===== src/rtl/lcd_bus_reader.sv =====
// rtl/lcd_bus_reader.sv - timed HD44780 read-cycle controller with optional busy-flag polling
module lcd_bus_reader #(
    parameter int T_SETUP   = 4,
    parameter int T_EN_HIGH = 25,
    parameter int T_HOLD    = 4,
    parameter int T_RECOVER = 50,
    parameter int POLL_MAX  = 1000
) (
    input  logic       clk,
    input  logic       rst_n,
    input  logic       req,
    input  logic       req_rs,
    input  logic       req_poll,
    output logic       ready,
    output logic       done,
    output logic       timeout,
    output logic [7:0] rd_data,
    output logic       busy_flag,
    output logic [6:0] addr_cnt,
    input  logic [7:0] lcd_db_in,
    output logic       lcd_db_oe,
    output logic       lcd_rs,
    output logic       lcd_rw,
    output logic       lcd_en
);
    localparam int M1   = (T_SETUP > T_EN_HIGH) ? T_SETUP : T_EN_HIGH;
    localparam int M2   = (T_HOLD > T_RECOVER) ? T_HOLD : T_RECOVER;
    localparam int MAXT = (M1 > M2) ? M1 : M2;
    localparam int CW   = $clog2(MAXT + 1);
    localparam int PW   = $clog2(POLL_MAX + 1);

    typedef enum logic [2:0] {
        S_IDLE,
        S_SETUP,
        S_EN_HIGH,
        S_HOLD,
        S_RECOVER
    } state_t;

    state_t        state_q, state_d;
    logic [CW-1:0] cnt_q, cnt_d;
    logic [PW-1:0] pcnt_q;
    logic          rs_q, rs_d;
    logic          poll_q;
    logic [7:0]    d_q;
    logic [7:0]    rd_data_q;
    logic          bf_q, timeout_q, done_q;
    logic [6:0]    ac_q;
    logic          en_q, rw_q, rsout_q, oe_q;
    logic          last, follow, accept, drive_d;

    assign last   = (cnt_q == '0);
    assign follow = poll_q && d_q[7] && (pcnt_q < PW'(POLL_MAX));
    assign accept = (state_q == S_IDLE) && req;
    assign rs_d   = accept ? (req_poll ? 1'b0 : req_rs) : rs_q;

    always_comb begin
        state_d = state_q;
        cnt_d   = cnt_q;
        case (state_q)
            S_IDLE: begin
                if (req) begin
                    state_d = S_SETUP;
                    cnt_d   = CW'(T_SETUP - 1);
                end
            end
            S_SETUP: begin
                if (last) begin
                    state_d = S_EN_HIGH;
                    cnt_d   = CW'(T_EN_HIGH - 1);
                end else begin
                    cnt_d = cnt_q - 1'b1;
                end
            end
            S_EN_HIGH: begin
                if (last) begin
                    state_d = S_HOLD;
                    cnt_d   = CW'(T_HOLD - 1);
                end else begin
                    cnt_d = cnt_q - 1'b1;
                end
            end
            S_HOLD: begin
                if (last) begin
                    state_d = S_RECOVER;
                    cnt_d   = CW'(T_RECOVER - 1);
                end else begin
                    cnt_d = cnt_q - 1'b1;
                end
            end
            S_RECOVER: begin
                if (last) begin
                    state_d = follow ? S_SETUP : S_IDLE;
                    cnt_d   = follow ? CW'(T_SETUP - 1) : '0;
                end else begin
                    cnt_d = cnt_q - 1'b1;
                end
            end
            default: begin
                state_d = S_IDLE;
                cnt_d   = '0;
            end
        endcase
    end

    // Bus stays claimed through RECOVER when a further poll read is already known to follow
    assign drive_d = (state_d == S_SETUP) || (state_d == S_EN_HIGH) || (state_d == S_HOLD) ||
                     ((state_d == S_RECOVER) && follow);

    always_ff @(posedge clk or negedge rst_n) begin
        if (!rst_n) begin
            state_q <= S_IDLE;
            cnt_q   <= '0;
        end else begin
            state_q <= state_d;
            cnt_q   <= cnt_d;
        end
    end

    always_ff @(posedge clk or negedge rst_n) begin
        if (!rst_n) begin
            rs_q      <= 1'b0;
            poll_q    <= 1'b0;
            pcnt_q    <= '0;
            d_q       <= 8'h00;
            rd_data_q <= 8'h00;
            bf_q      <= 1'b1;
            ac_q      <= 7'h00;
            timeout_q <= 1'b0;
            done_q    <= 1'b0;
            en_q      <= 1'b0;
            rw_q      <= 1'b0;
            rsout_q   <= 1'b0;
            oe_q      <= 1'b1;
        end else begin
            rs_q <= rs_d;
            if (accept) begin
                poll_q    <= req_poll;
                timeout_q <= 1'b0;
                pcnt_q    <= PW'(1);
            end
            // Sample on the edge that ends EN_HIGH; results appear from the first HOLD cycle
            if ((state_q == S_EN_HIGH) && last) begin
                d_q       <= lcd_db_in;
                rd_data_q <= lcd_db_in;
                if (!rs_q) begin
                    bf_q <= lcd_db_in[7];
                    ac_q <= lcd_db_in[6:0];
                end
            end
            if ((state_q == S_RECOVER) && last) begin
                if (follow) begin
                    pcnt_q <= pcnt_q + 1'b1;
                end else if (poll_q && d_q[7]) begin
                    timeout_q <= 1'b1;
                end
            end
            done_q  <= (state_q == S_RECOVER) && last && !follow;
            en_q    <= (state_d == S_EN_HIGH);
            rw_q    <= drive_d;
            rsout_q <= drive_d && rs_d;
            oe_q    <= !drive_d;
        end
    end

    assign ready     = (state_q == S_IDLE);
    assign done      = done_q;
    assign timeout   = timeout_q;
    assign rd_data   = rd_data_q;
    assign busy_flag = bf_q;
    assign addr_cnt  = ac_q;
    assign lcd_db_oe = oe_q;
    assign lcd_rs    = rsout_q;
    assign lcd_rw    = rw_q;
    assign lcd_en    = en_q;
endmodule


===== config.mk =====
export PLATFORM = asap7
export DESIGN_NAME = lcd_bus_reader
export DESIGN_NICKNAME = d
export VERILOG_FILES = /design/src/rtl/lcd_bus_reader.sv
export SDC_FILE = /design/constraint.sdc
export NUM_CORES = 1
export LEC_CHECK = 0
export ABC_AREA = 1
export ABC_CLOCK_PERIOD_IN_PS = 311
export BUFFER_PORTS_ARGS = -buffer_cell BUFx2_ASAP7_75t_R
export CORE_ASPECT_RATIO = 0.9
export CORE_MARGIN = 1
export CORE_UTILIZATION = 62
export CORNER = BC
export CTS_CLUSTER_SIZE = 20
export DETAILED_ROUTE_END_ITERATION = 16
export MAX_ROUTING_LAYER = M5
export PLACE_DENSITY = 0.88
export SLEW_MARGIN = 0
export SYNTH_ARGS = -nofsm -noshare
export SYNTH_HDL_FRONTEND = slang
export SYNTH_SLANG_ARGS = --single-unit
export TNS_END_PERCENT = 5

===== constraint.sdc =====
# times in ps, capacitances in fF
create_clock -name clk -period 311 [get_ports clk]
set_input_delay 0 -clock clk [delete_from_list [all_inputs] [get_ports clk]]
set_output_delay 0 -clock clk [all_outputs]
set_load 10 [all_outputs]

### After elaboration in Yosys (flattened, before gate mapping)

Index checks and enable logic that the tools add are counted.

* register bits after elaboration: 43
* bits of input ports: 13
* output and inout port bits: 23
* word-level logic and storage cells: 66

* $add $sub $neg: 2
* $lt $le $gt $ge: 1
* equality and inequality tests: 9
* mux-type cells: 23
* bitwise operators: 1
* reduce and logical (&&, ||, !) cells: 16

Operator list (number)
* two-way mux 10 bit: 3
* two-way mux 6 bit: 5
* one-hot mux 6 bit (5 select lines): 1
* two-way mux 3 bit: 5
* one-hot mux 3 bit (5 select lines): 1
* equality test 3 x 2 -> 1 bit, second input constant: 4
* adder 10 x 1 -> 10 bit, second input constant: 1
* less-than comparator 10 bit, second input constant: 1
* logical AND 1 bit: 8
* two-way mux 1 bit: 7
* equality test 3 x 1 -> 1 bit, second input constant: 2
* equality test 3 bit, second input constant: 2
* zero test 6 bit: 1
* subtractor 6 x 1 -> 6 bit, second input constant: 1
* zero test 3 bit: 1
* logical OR 1 bit: 3
* zero test 1 bit: 2
* two-way mux 2 bit: 1
* inequality test 2 bit, second input constant: 1
* AND reduction 2 bit: 1
* NOT 1 bit: 1

### Depth between registers and ports, before layout

Gate-level depths: netlist (run 1).

* word-level depth: 10
* gate-level depth with buffers: 9

### Worst setup path before layout (run 1)

No wires, ideal clock.

* path kind: register -> register
* from: reg state_q[2]
* to: reg en_q, in the netlist lcd_en
* arrival time: 189.8 ps
* slack: 106.5 ps
* cell stages (with the launch flop): 7
* cells stage by stage: DFFASRHQNx1 > INVx2 > NOR2x2 > NAND2x2 > OAI21x1 > OAI21x1 > AND2x2

* cells in the longest elaborated chain, start to end: 3
* elaborated cells on any way between the ends: 12
* classes of those cells: eq/ne (5); mux (6); reduce/logical (1)

Ends and longest elaborated chain
* start: declaration: line 40 `state_t state_q, state_d;`
* start signal: assignment: line 115 `state_q <= state_d;`
* zero test 3 bit
* via ready: line 14 `output logic ready,`
* one-hot mux 3 bit (5 select lines): line 60 `case (state_q)`
* equality test 3 x 2 -> 1 bit: line 159 `en_q <= (state_d == S_EN_HIGH);`
* end signal: assignment: line 159
* end: declaration: line 49 `logic en_q, rw_q, rsout_q, oe_q;`

The timed path passes the listed nets, and every way through them passes these cells.
A chain may end at the register's enable or synchronous reset.

### Final worst setup path (run 1)

* from: reg cnt_q[0]
* to: reg ac_q[4], in the netlist addr_cnt[4]

* cells in the longest elaborated chain, start to end: 3

Ends and longest elaborated chain
* start: declaration: line 41 `logic [CW-1:0] cnt_q, cnt_d;`
* start signal: assignment: line 116 `cnt_q <= cnt_d;`
* zero test 6 bit: line 52 `assign last = (cnt_q == '0);`
* logical AND 1 bit: line 143 `if ((state_q == S_EN_HIGH) && last) begin`
* AND reduction 2 bit (no source line)
* end signal: assignment: line 148 `ac_q <= lcd_db_in[6:0];`
* end: declaration: line 48 `logic [6:0] ac_q;`

Every way passes these cells.

==> flow_results.org, run 1 <==
** Outcome
- The flow ran to the end, and the final reports show no timing, DRC or antenna violations.

** Clock tree
- TritonCTS built the clock tree.
- Number of post-CTS setup repair buffers :: 0
- In this run, post-CTS repair resized a total of 0 instances.
- Depth of the CTS H-tree :: 2
- TritonCTS sink count :: 43
- Worst-case clock buffer depth :: 2
- TritonCTS created 5 clock buffers.
- The root buffer cell chosen for the clock tree is BUFx2_ASAP7_75t_R.
- Clock latency on the worst-skew pair :: roughly 41 ps
- Clock-pin slew was measured on the worst setup and hold paths at roughly 29 ps.

** Timing
- Setup repair after global routing left no endpoint under its margin.
- Fmax :: approximately 4000 MHz
- Number of endpoints failing setup at the final stage :: 0
- Clock skew on the completed layout was measured at 4.31 ps.
- The number of pins with negative max-slew slack in the final report was 0.
- In the final timing run, aggregate negative setup slack is 0 ps.
- The hold violation count in the final report was 0.
- For the pin with the worst max-slew slack, the measured transition is approximately 130 ps.
- Worst relative slew slack :: about three fifths
- Across all setup checks in the final design, the least slack found is just under 60 ps.
- Final cycle utilization of the critical path :: 81.0%
- Final worst path period need :: about 250 ps

** Routing
- Per-cell via count in the routed design :: between 5 and 6
- For this run, the detailed router's first-pass iteration total came to 3.
- The first routing iteration left between 40 and 50 violations.
- The final layout contains routed wiring with a total length of slightly above 600 µm.
- Remaining antenna violation count after routing :: 0
- The final route contains approximately 2500 vias.
- WL per Instance :: approximately 1.5 µm
- Post-route DRC :: 0

** Power and ir drop
- Static leakage :: about 0.020 µW
- Power density relative to cell area :: 25400 nW/µm²
- IR Drop Worst-Case VDD :: between 5000 and 6000 µV

** Critical path
- Kind of critical path :: reg2reg
- Reg2Reg Depth :: 6
- The worst setup path is launched from a flip-flop.
- For the worst setup path, the data required time is ~340 ps.
- STA classifies the critical path endpoint as a flip-flop.
- Along the worst path, the maximum fanout reaches 26.
- Arrival time at the worst endpoint :: between 200 and 300 ps
- Setup slack, reg-to-reg :: approximately 59 ps

** Place
- During placement, the flow inserted port buffers numbering 35.
- Before CTS, the worst setup slack after placement is around 73 ps.
- GPL Wtd Cong :: around 0.56
- Final HPWL DP :: 423 µm
- Cell count after placement :: roughly 370
- After detailed placement, the total cell area comes to 40.3 µm².

** Global route
- The first global-routing pass estimated slightly above 1000 µm of wire.
- Number of global-route vias before repair :: approximately 2400
- Global-route total usage across every layer :: a little under an eighth
- Global route overflow :: 0
- Maximum number of pins on one net before global-route repair :: 42

** Synth
- Post-synth top area share :: 46.6%
- In this run, distinct cell masters in the synthesized netlist total 29.
- By instance count, the leading cell after synthesis is INVx1_ASAP7_75t_R.
- Of all cell types, the one taking the most synthesized area is DFFASRHQNx1_ASAP7_75t_R.
- Counting flops and latches in the post-synthesis netlist gives 43.
- For this run, the number of Yosys warnings is 1.
- In the synthesized netlist the async set-or-reset flop fraction comes to between 90% and 100%.
- A synthesized cell averages around 0.14 µm².
- The cell count after synthesis came out at 250.
- By area the synthesized netlist is led by DFFASRHQNx1_ASAP7_75t_R (47%), NOR2x1_ASAP7_75t_R (7.3%), AO21x1_ASAP7_75t_R (5.8%).
- Commonest cells in the synthesized netlist :: INVx1_ASAP7_75t_R (46), DFFASRHQNx1_ASAP7_75t_R (43), NOR2x1_ASAP7_75t_R (29), AO21x1_ASAP7_75t_R (23), NAND2x1_ASAP7_75t_R (22)
- For this run, the register share of the synthesized area comes to between 40 and 50%.
- Post-synthesis instance area :: around 35 µm²
- Primary FF master, synth :: DFFASRHQNx1_ASAP7_75t_R

** Floorplanning
- Initial standard-cell utilization of the core :: between 60% and 70%
- Height of the die :: between 9 and 10 µm
- In this run the core area contains 26 standard-cell rows.
- IO Pins :: 36
- The region available for standard cell placement spans roughly 55 µm².
- The die is approximately 10 µm wide.
- Die Footprint :: slightly above 90 µm²

** Final layout
- Compared with the post-synthesis result, the final layout area differs by 25.0%.
- With fillers left out, the area of the finished cells amounts to around 44 µm².
- Final core occ :: slightly below 80%
- In the final layout, the share of cells above drive strength 1 is 31.7%.
- 0 antenna diodes ended up in the layout.
- Final net count :: approximately 380
- For this run, the number of standard cells in the final layout without fillers is ~420.

** Flow run
- Max-cap violations in this run came to 0.

** Hold path
- Hold path depth :: 5
- Worst hold path class :: in2reg
-- cell usage in the layout, fill, tap and decap left out, drive strengths merged, types with 2 or more instances in the layout --
cell type | synthesis | final
BUF | 5 | 80
AND2 | 11 | 11
AND3 | 13 | 13
XOR2 | 2 | 2
AO21 | 23 | 23
TIEHI | 1 | 43
NOR2 | 35 | 35
NAND3 | 4 | 4
AOI22 | 2 | 2
OAI21 | 8 | 8
DFFASRHQN | 43 | 43
NOR3 | 3 | 3
OA21 | 5 | 5
INV | 49 | 51
AOI21 | 14 | 14
NAND2 | 27 | 27
-- flip-flops by register name (all words and copies together), names as in the netlist, 3 cells and up --
signal	count
state_q	3
pcnt_q	10
rd_data	8
cnt_q	6
addr_cnt	7
-- critical path, cell delays in order (launching register included) --
cell                     delay, ps
DFFASRHQNx1_ASAP7_75t_R         57
NAND2x1_ASAP7_75t_R             20
NOR2x2_ASAP7_75t_R              23
NAND2x2_ASAP7_75t_R             24
NOR2x2_ASAP7_75t_R              38
NAND2x1_ASAP7_75t_R             44
AO21x1_ASAP7_75t_R              21
-- stage by stage --
| stage | total power (µW) | hold WS (ps) |
|---|---|---|
| global route | 1150 | 0.265 |
| CTS | 1110 | 1.02 |
| floorplan | 900 | -25.8 |
| detailed placement | 980 | 16.2 |
| finish | 1110 | 0.902 |
| global placement | 975 | 16.3 |
-- power breakdown --
part           switching, µW  leakage (µW)  internal (µW)
Sequential              66.3       0.00465            275
Clock                   67.3      0.000359           29.5
Combinational            432        0.0154            241
Total                    566        0.0204            545
-- per-layer routing --
| metal | track usage [%] | wire length [µm] |
|---|---|---|
| M2 | 19.2 | 205 |
| M4 | 2.87 | 85 |
| M5 | 2.07 | 16 |
| M7 | - | 0 |
| M6 | - | 0 |
| M3 | 18.5 | 308 |
-- final timing paths --
path / startpoint / endpoint
worst min-delay path: req / pcnt_q[5]
min in group asynchronous: rst_n / busy_flag
max in group asynchronous: rst_n / done
worst max-delay path: cnt_q[0] / addr_cnt[4]
worst max register to register: cnt_q[0] / addr_cnt[4]
worst min register to register: poll_q / poll_q
-- repair_timing --
action                     4_1_cts  5_1_grt
setup endpoints to repair        0        0
hold buffers                    39        0
hold endpoints to repair        68        0
-- cells by family (layout without fill, tap and decap cells) --
group / count (synthesis) / in the layout / synth area share [%]
compound gates: 54 / 54 / 16.1
xor+xnor: 3 / 3 / 1.38
buf+inv: 54 / 131 / 8.05
flops: 43 / 43 / 46.6
other cells: 1 / 43 / 0.125
simple gates: 95 / 95 / 27.7
-- layout make-up --
class / instances / area, µm²
clock buffers: 6 / 0.437
clock inverters: 2 / 0.146
fillers: 251 / 11.6
inverters: 49 / 2.22
multi-input cells: 152 / 15.8
flip-flops and latches: 43 / 16.3
well taps: 52 / 1.52
tie cells: 43 / 1.88
repair buffers: 74 / 5.39
(Power assumes the default switching activity.)
==> run 2: changes to the inputs <==
- ABC_CLOCK_PERIOD_IN_PS: 311 -> 210
- CORE_UTILIZATION: 62 -> 52
- PLACE_DENSITY: 0.88 -> 0.79
- clock period: 311 -> 210 ps (I/O delays scaled with it)
==> run 2 against run 1 <==
Compared with the run above: clock skew increased by 0.27 ps; worst hold slack improved by 0.15 ps; sequential share of layout area decreased by 1.3 points; global-route usage decreased by 0.94 points; critical path depth increased by 1; flip-flop and latch count unchanged; routed wire length increased by 5.4%; via count increased by 1.4%; final cell count increased by 4.0%; combinational power increased by 51%; non-clock buffer count increased by 13; core utilization decreased by 9.2 points; critical path type unchanged; largest cell class unchanged; highest routed layer unchanged.
==> flow_results.org, run 2 (synthesis results as in run 1) <==
** Outcome
- Status :: complete, no violations

** Final layout
- 0 antenna diodes ended up in the layout.
- After the flow finishes, the layout carries non-filler instances totaling roughly 440.
- From synthesis to final layout, the design area changed by 29.6%.
- Fraction of layout cells with a size suffix above 1 :: 34.3%
- pcnt_q holds more flip-flops than any other register.
- The library cells used most frequently in the layout, excluding fill and tap cells, are BUFx2_ASAP7_75t_R (80), INVx1_ASAP7_75t_R (46), DFFASRHQNx1_ASAP7_75t_R (43), TIEHIx1_ASAP7_75t_R (43), NOR2x1_ASAP7_75t_R (29).
- Cells fill around 70% of the core in the end.
- Most common cell after layout, fill and taps aside :: BUFx2_ASAP7_75t_R
- Max FFs per register :: 10
- Final net count :: about 390

** Timing
- The hold violation count in the final report was 0.
- The worst pin sits at a relative slew slack of between 70% and 80%.
- The number of pins with negative max-slew slack in the final report is 0.
- Setup repair after global routing missed its margin :: yes
- Setup violations remaining at the end of the flow were counted as 0.
- For the pin with the worst max-slew slack, the measured transition is 91.5 ps.
- In the final timing run, aggregate negative setup slack is 0 ps.
- Fmax :: ~5000 MHz
- Final cycle utilization of the critical path :: between 90% and 100%
- Hold Slack :: about 1.0 ps
- The clock period could shrink to slightly above 200 ps.
- On the final layout, the worst clock skew is about 4.6 ps.

** Floorplanning
- Die Footprint :: between 100 and 150 µm²
- IO Pins :: 36
- From bottom edge to top edge, the die measures slightly below 10 µm.
- Initial standard-cell utilization of the core :: 53.9%
- Die width :: 10.6 µm
- Core Area :: 64.9 µm²
- Site Rows :: 28

** Global route
- Global-route wire length before repair :: roughly 1100 µm
- Maximum number of pins on one net before global-route repair :: 29
- Global-route total usage across every layer :: a little over a tenth
- Number of global-route vias before repair :: 2416
- Global routing finished with a remaining overflow of 0.

** Routing
- Via count of the routed design :: 2498
- WL per Instance :: roughly 1.5 µm
- For this run, design rule violations remaining after detail routing come to 0.
- Remaining antenna violation count after routing :: 0
- Routed Wire Length :: between 600 and 700 µm
- The pre-antenna-repair detailed-routing pass consisted of 3 iterations.
- Number of DRC markers in iteration 0 :: 44
- Per-cell via count in the routed design :: 5.70

** Critical path
- Required @ worst endpoint :: 237 ps
- STA classifies the critical path endpoint as a flip-flop.
- Type of element launching the critical path :: flip-flop
- In this run the worst path has a maximum fanout of 10.
- Arrival time at the worst endpoint :: approximately 230 ps
- The critical path in this run is classified as reg2reg.

** Power and ir drop
- Total power consumption of the routed design :: 1690 µW
- Static leakage :: about 0.022 µW
- IR Drop Worst-Case VDD :: between 10000 and 15000 µV
- Power density relative to cell area :: between 30000 and 40000 nW/µm²

** Clock tree
- At the later pin of the worst-skew pair, clock insertion delay measures ~41 ps.
- Clock tree root driver cell :: BUFx2_ASAP7_75t_R
- TritonCTS built the clock tree.
- Clock-pin slew on the worst setup and hold paths :: between 20 and 30 ps
- The H-tree generated during clock tree synthesis spans 2 levels.
- Number of CTS-inserted buffers :: 5
- In this run the deepest clock path goes through 2 buffers.
- TritonCTS sink count :: 43

** Hold path
- Worst hold path class :: in2reg

** Place
- Final HPWL DP :: 478 µm
- IO Port Bufs :: 35
- Cell count after placement :: 389
- GPL Wtd Cong :: ~0.59

** Flow run
- Max-cap violations :: 0
[run 2: changes by cell type in the layout (fill, tap and decap cells not counted), sizes merged]
cell | previous run | this run
BUF | 80 | 94
INV | 51 | 50
[run 2: per-layer routing]
layer	vias to the layer above	global-route usage (%)	routed length [µm]
M1	993	-	-
M4	20	2.09	62
M5	0	1.79	12
M2	1364	18.9	248
M3	121	16.4	325
M7	-	-	0
M6	0	-	0
[run 2: worst paths after layout]
path | start | slack (ps) | cells past startpoint | end
max in group asynchronous | rst_n | 154 | 6 | rd_data[0]
min in group asynchronous | rst_n | 12 | 6 | lcd_db_oe
hold reg to reg | poll_q | 41 | 1 | poll_q
setup / recovery | cnt_q[0] | 6 | 7 | rd_data[2]
hold / removal | req | 1 | 5 | cnt_q[1]
setup reg to reg | cnt_q[0] | 6 | 7 | rd_data[2]
[run 2: layout make-up]
cell class                      instances  area, µm²
Fill cell                             345       19.6
Sequential cell                        43       16.3
Timing Repair Buffer                   87       6.65
Multi-Input combinational cell        152       15.9
Clock inverter                          1     0.0875
Inverter                               49       2.22
Clock buffer                            7      0.671
Tie cell                               43       1.88
Tap cell                               56       1.63
[run 2: timing repair]
item                       in CTS  in global routing
pin swaps                       0                  1
hold endpoints to repair       55                  0
setup buffers                   2                  0
hold buffers                   39                  0
resized for setup               0                  1
setup endpoints to repair       1                  8
[run 2: through the flow]
step           setup slack, ps  cell area, µm²
3_3_place_gp              10.0            41.5
6_report                  5.68            45.3
4_1_cts                   1.48            45.3
3_5_place_dp              6.02            41.5
5_1_grt                 -0.148            45.3
2_1_floorplan             5.54            36.8
[run 2: critical path, cell delays in order (launching register included)]
cell	delay, ps
DFFASRHQNx1_ASAP7_75t_R	58
NAND2x1_ASAP7_75t_R	19
NOR2x2_ASAP7_75t_R	22
NAND2x2_ASAP7_75t_R	24
NOR2x2_ASAP7_75t_R	22
BUFx6f_ASAP7_75t_R	21
NOR2x1_ASAP7_75t_R	9
AO21x1_ASAP7_75t_R	13
[run 2: power by group]
group          switching (µW)  internal (µW)  total [µW]
clock network             103           74.0         177
registers                85.5            406         492
logic                     654            367        1020
total                     843            847        1690
==> run 3: changes to the inputs <==
- CORE_ASPECT_RATIO: 0.9 -> 0.7
- SETUP_SLACK_MARGIN: not set -> 5.0
==> run 3 against run 2 <==
Compared with the run above: clock power decreased by 19%; flip-flop and latch count did not move; worst hold slack improved by 0.25 ps; setup slack improved by 4.8 ps; core utilization fell by 1.6 points.
==> flow_results.org, run 3 (synthesis results as in run 1) <==
** Outcome
- The flow ran to the end, and the final reports show no timing, DRC or antenna violations.

** Clock tree
- Depth of the CTS H-tree :: 2
- TritonCTS clock tree :: built
- The clock passes through at most 2 buffers.
- Number of CTS-inserted buffers :: 5
- After clock tree synthesis, the clock-pin slew on the worst setup and hold paths is between 20 and 30 ps.
- Clock tree root driver cell :: BUFx2_ASAP7_75t_R
- For this design, the sink count on the clock tree is 43.
- Number of resized instances in the post-cts repair step :: 0
- Clock latency on the worst-skew pair :: ~40 ps

** Routing
- Routed Wire Length :: roughly 650 µm
- Post-route DRC :: 0
- Number of optimization iterations in the first detailed-route pass :: 2
- Number of DRC markers in iteration 0 :: 35
- Per-cell via count in the routed design :: just under 6
- Remaining antenna violation count after routing :: 0
- Via count of the routed design :: about 2600
- WL per Instance :: around 1.5 µm

** Hold path
- The worst hold path belongs to the class in2reg.

** Final layout
- Final non-filler cell area :: about 45 µm²
- Area added between synthesis and finish :: 28.7%
- Counting flops per register, the top entry is pcnt_q.
- Fraction of layout cells with a size suffix above 1 :: between 30% and 40%
- In the final layout, flip-flops and latches occupy roughly 16 µm².
- The number of antenna diodes in the final layout is 0.
- Area of the multi-input gates :: approximately 16 µm²
- Max FFs per register :: 10
- The library cell used most frequently in the layout, excluding fill and tap cells, is BUFx2_ASAP7_75t_R.
- Final core occ :: between 60% and 70%
- Number of fillers in the final layout :: around 320
- Final net count :: roughly 400
- In the layout the commonest cells are BUFx2_ASAP7_75t_R (77), INVx1_ASAP7_75t_R (46), DFFASRHQNx1_ASAP7_75t_R (43), TIEHIx1_ASAP7_75t_R (43), NOR2x1_ASAP7_75t_R (29).

** Timing
- Worst relative slew slack :: between 70% and 80%
- Final cycle utilization of the critical path :: between 90% and 100%
- Fmax :: roughly 5000 MHz
- For the pin with the worst max-slew slack, the measured transition is slightly above 90 ps.
- The hold violation count in the final report is 0.
- Setup repair after global routing missed its margin :: yes
- Subtracting the final worst setup slack from the clock period gives ~200 ps.
- After routing, the total negative slack on setup checks comes to 0 ps.
- Setup Skew :: slightly above 4 ps
- The number of pins with negative max-slew slack in the final report was 0.
- On the final layout, the worst hold slack is ~1.3 ps.
- Number of endpoints failing setup at the final stage :: 0

** Global route
- Global route overflow :: 0
- Entering global routing, the biggest net connects 29 pins.
- Global routing used 10.4% of the available tracks.
- The first global-routing pass estimated 1080 µm of wire.
- Number of global-route vias before repair :: approximately 2400

** Power and ir drop
- The completed layout was analyzed and its total power is roughly 1700 µW.
- Power density relative to cell area :: between 30000 and 40000 nW/µm²
- The analysis attributes to cell leakage a power of 0.0220 µW.
- IR Drop Worst-Case VDD :: ~14000 µV

** Floorplanning
- The floorplan step defined a core boundary enclosing 66.0 µm².
- IO Pins :: 36
- For this configuration, the core starts out at a cell density of a little over half.
- The floorplan step set the die height to between 8 and 9 µm.
- Die width :: ~12 µm
- Site Rows :: 25
- Die Footprint :: ~100 µm²

** Flow run
- Max-cap violations :: 0

** Critical path
- The worst setup path is launched from a flip-flop.
- Critical Path End Type :: flip-flop
- At the worst endpoint, the required time is roughly 240 ps.
- For the worst setup path, the data arrival time is roughly 230 ps.
- Kind of critical path :: reg2reg
- Of all nets on the critical path, the largest fanout is 8.

** Place
- IO Port Bufs :: 35
- Final HPWL DP :: approximately 480 µm
- Summing all placed instances gives a cell area of just over 40 µm².
- GPL Wtd Cong :: 0.592
-- run 3: per-layer routing --
layer / vias up / global-route usage, % / routed length (µm)
M3: 140 / 15.3 / 305
M7: - / - / 0
M2: 1398 / 19.8 / 260
M6: 0 / - / 0
M5: 0 / 1.27 / 16
M4: 23 / 2.52 / 67
M1: 997 / - / -
-- run 3: critical path, stage by stage (launching register included) --
cell and delay [ps]:
DFFASRHQNx1_ASAP7_75t_R 61, NAND2x2_ASAP7_75t_R 26, NOR2x2_ASAP7_75t_R 14, NAND3x2_ASAP7_75t_R 18, NOR2x2_ASAP7_75t_R 22, NAND2x2_ASAP7_75t_R 19, NOR2x1_ASAP7_75t_R 11, AOI21x1_ASAP7_75t_R 9
-- run 3: what timing repair did --
action                                 4_1_cts  5_1_grt
setup buffers                                1        6
setup endpoints to repair                    3       16
endpoints found under the hold margin       55        0
pin swaps                                    0        2
hold buffers                                36        0
-- run 3: final timing paths --
kind / endpoint / cells after the start / slack, ps / startpoint
max in group asynchronous: lcd_db_oe / 5 / 144 / rst_n
min in group asynchronous: pcnt_q[9] / 5 / 5 / rst_n
hold / removal: cnt_q[1] / 5 / 1 / req
hold reg to reg: poll_q / 1 / 40 / poll_q
setup reg to reg: pcnt_q[7] / 7 / 11 / state_q[1]
setup / recovery: pcnt_q[7] / 7 / 11 / state_q[1]
-- run 3: layout make-up --
class	count	share of cell area, %
Timing Repair Buffer	89	15.0
Tie cell	43	4.18
Tap cell	50	3.24
Sequential cell	43	36.2
Inverter	49	4.92
Clock buffer	6	0.972
Multi-Input combinational cell	152	35.1
Clock inverter	2	0.324
-- run 3: power breakdown --
part | switching (µW) | internal [µW]
clock | 100 | 43.9
combinational | 654 | 376
sequential | 89.5 | 407
-- run 3: stage by stage --
step                cells  worst slack (ps)
floorplan             292              5.54
global placement      383              9.74
detailed placement    383              5.42
CTS                   428              8.68
global route          434              3.37
finish                434              10.5
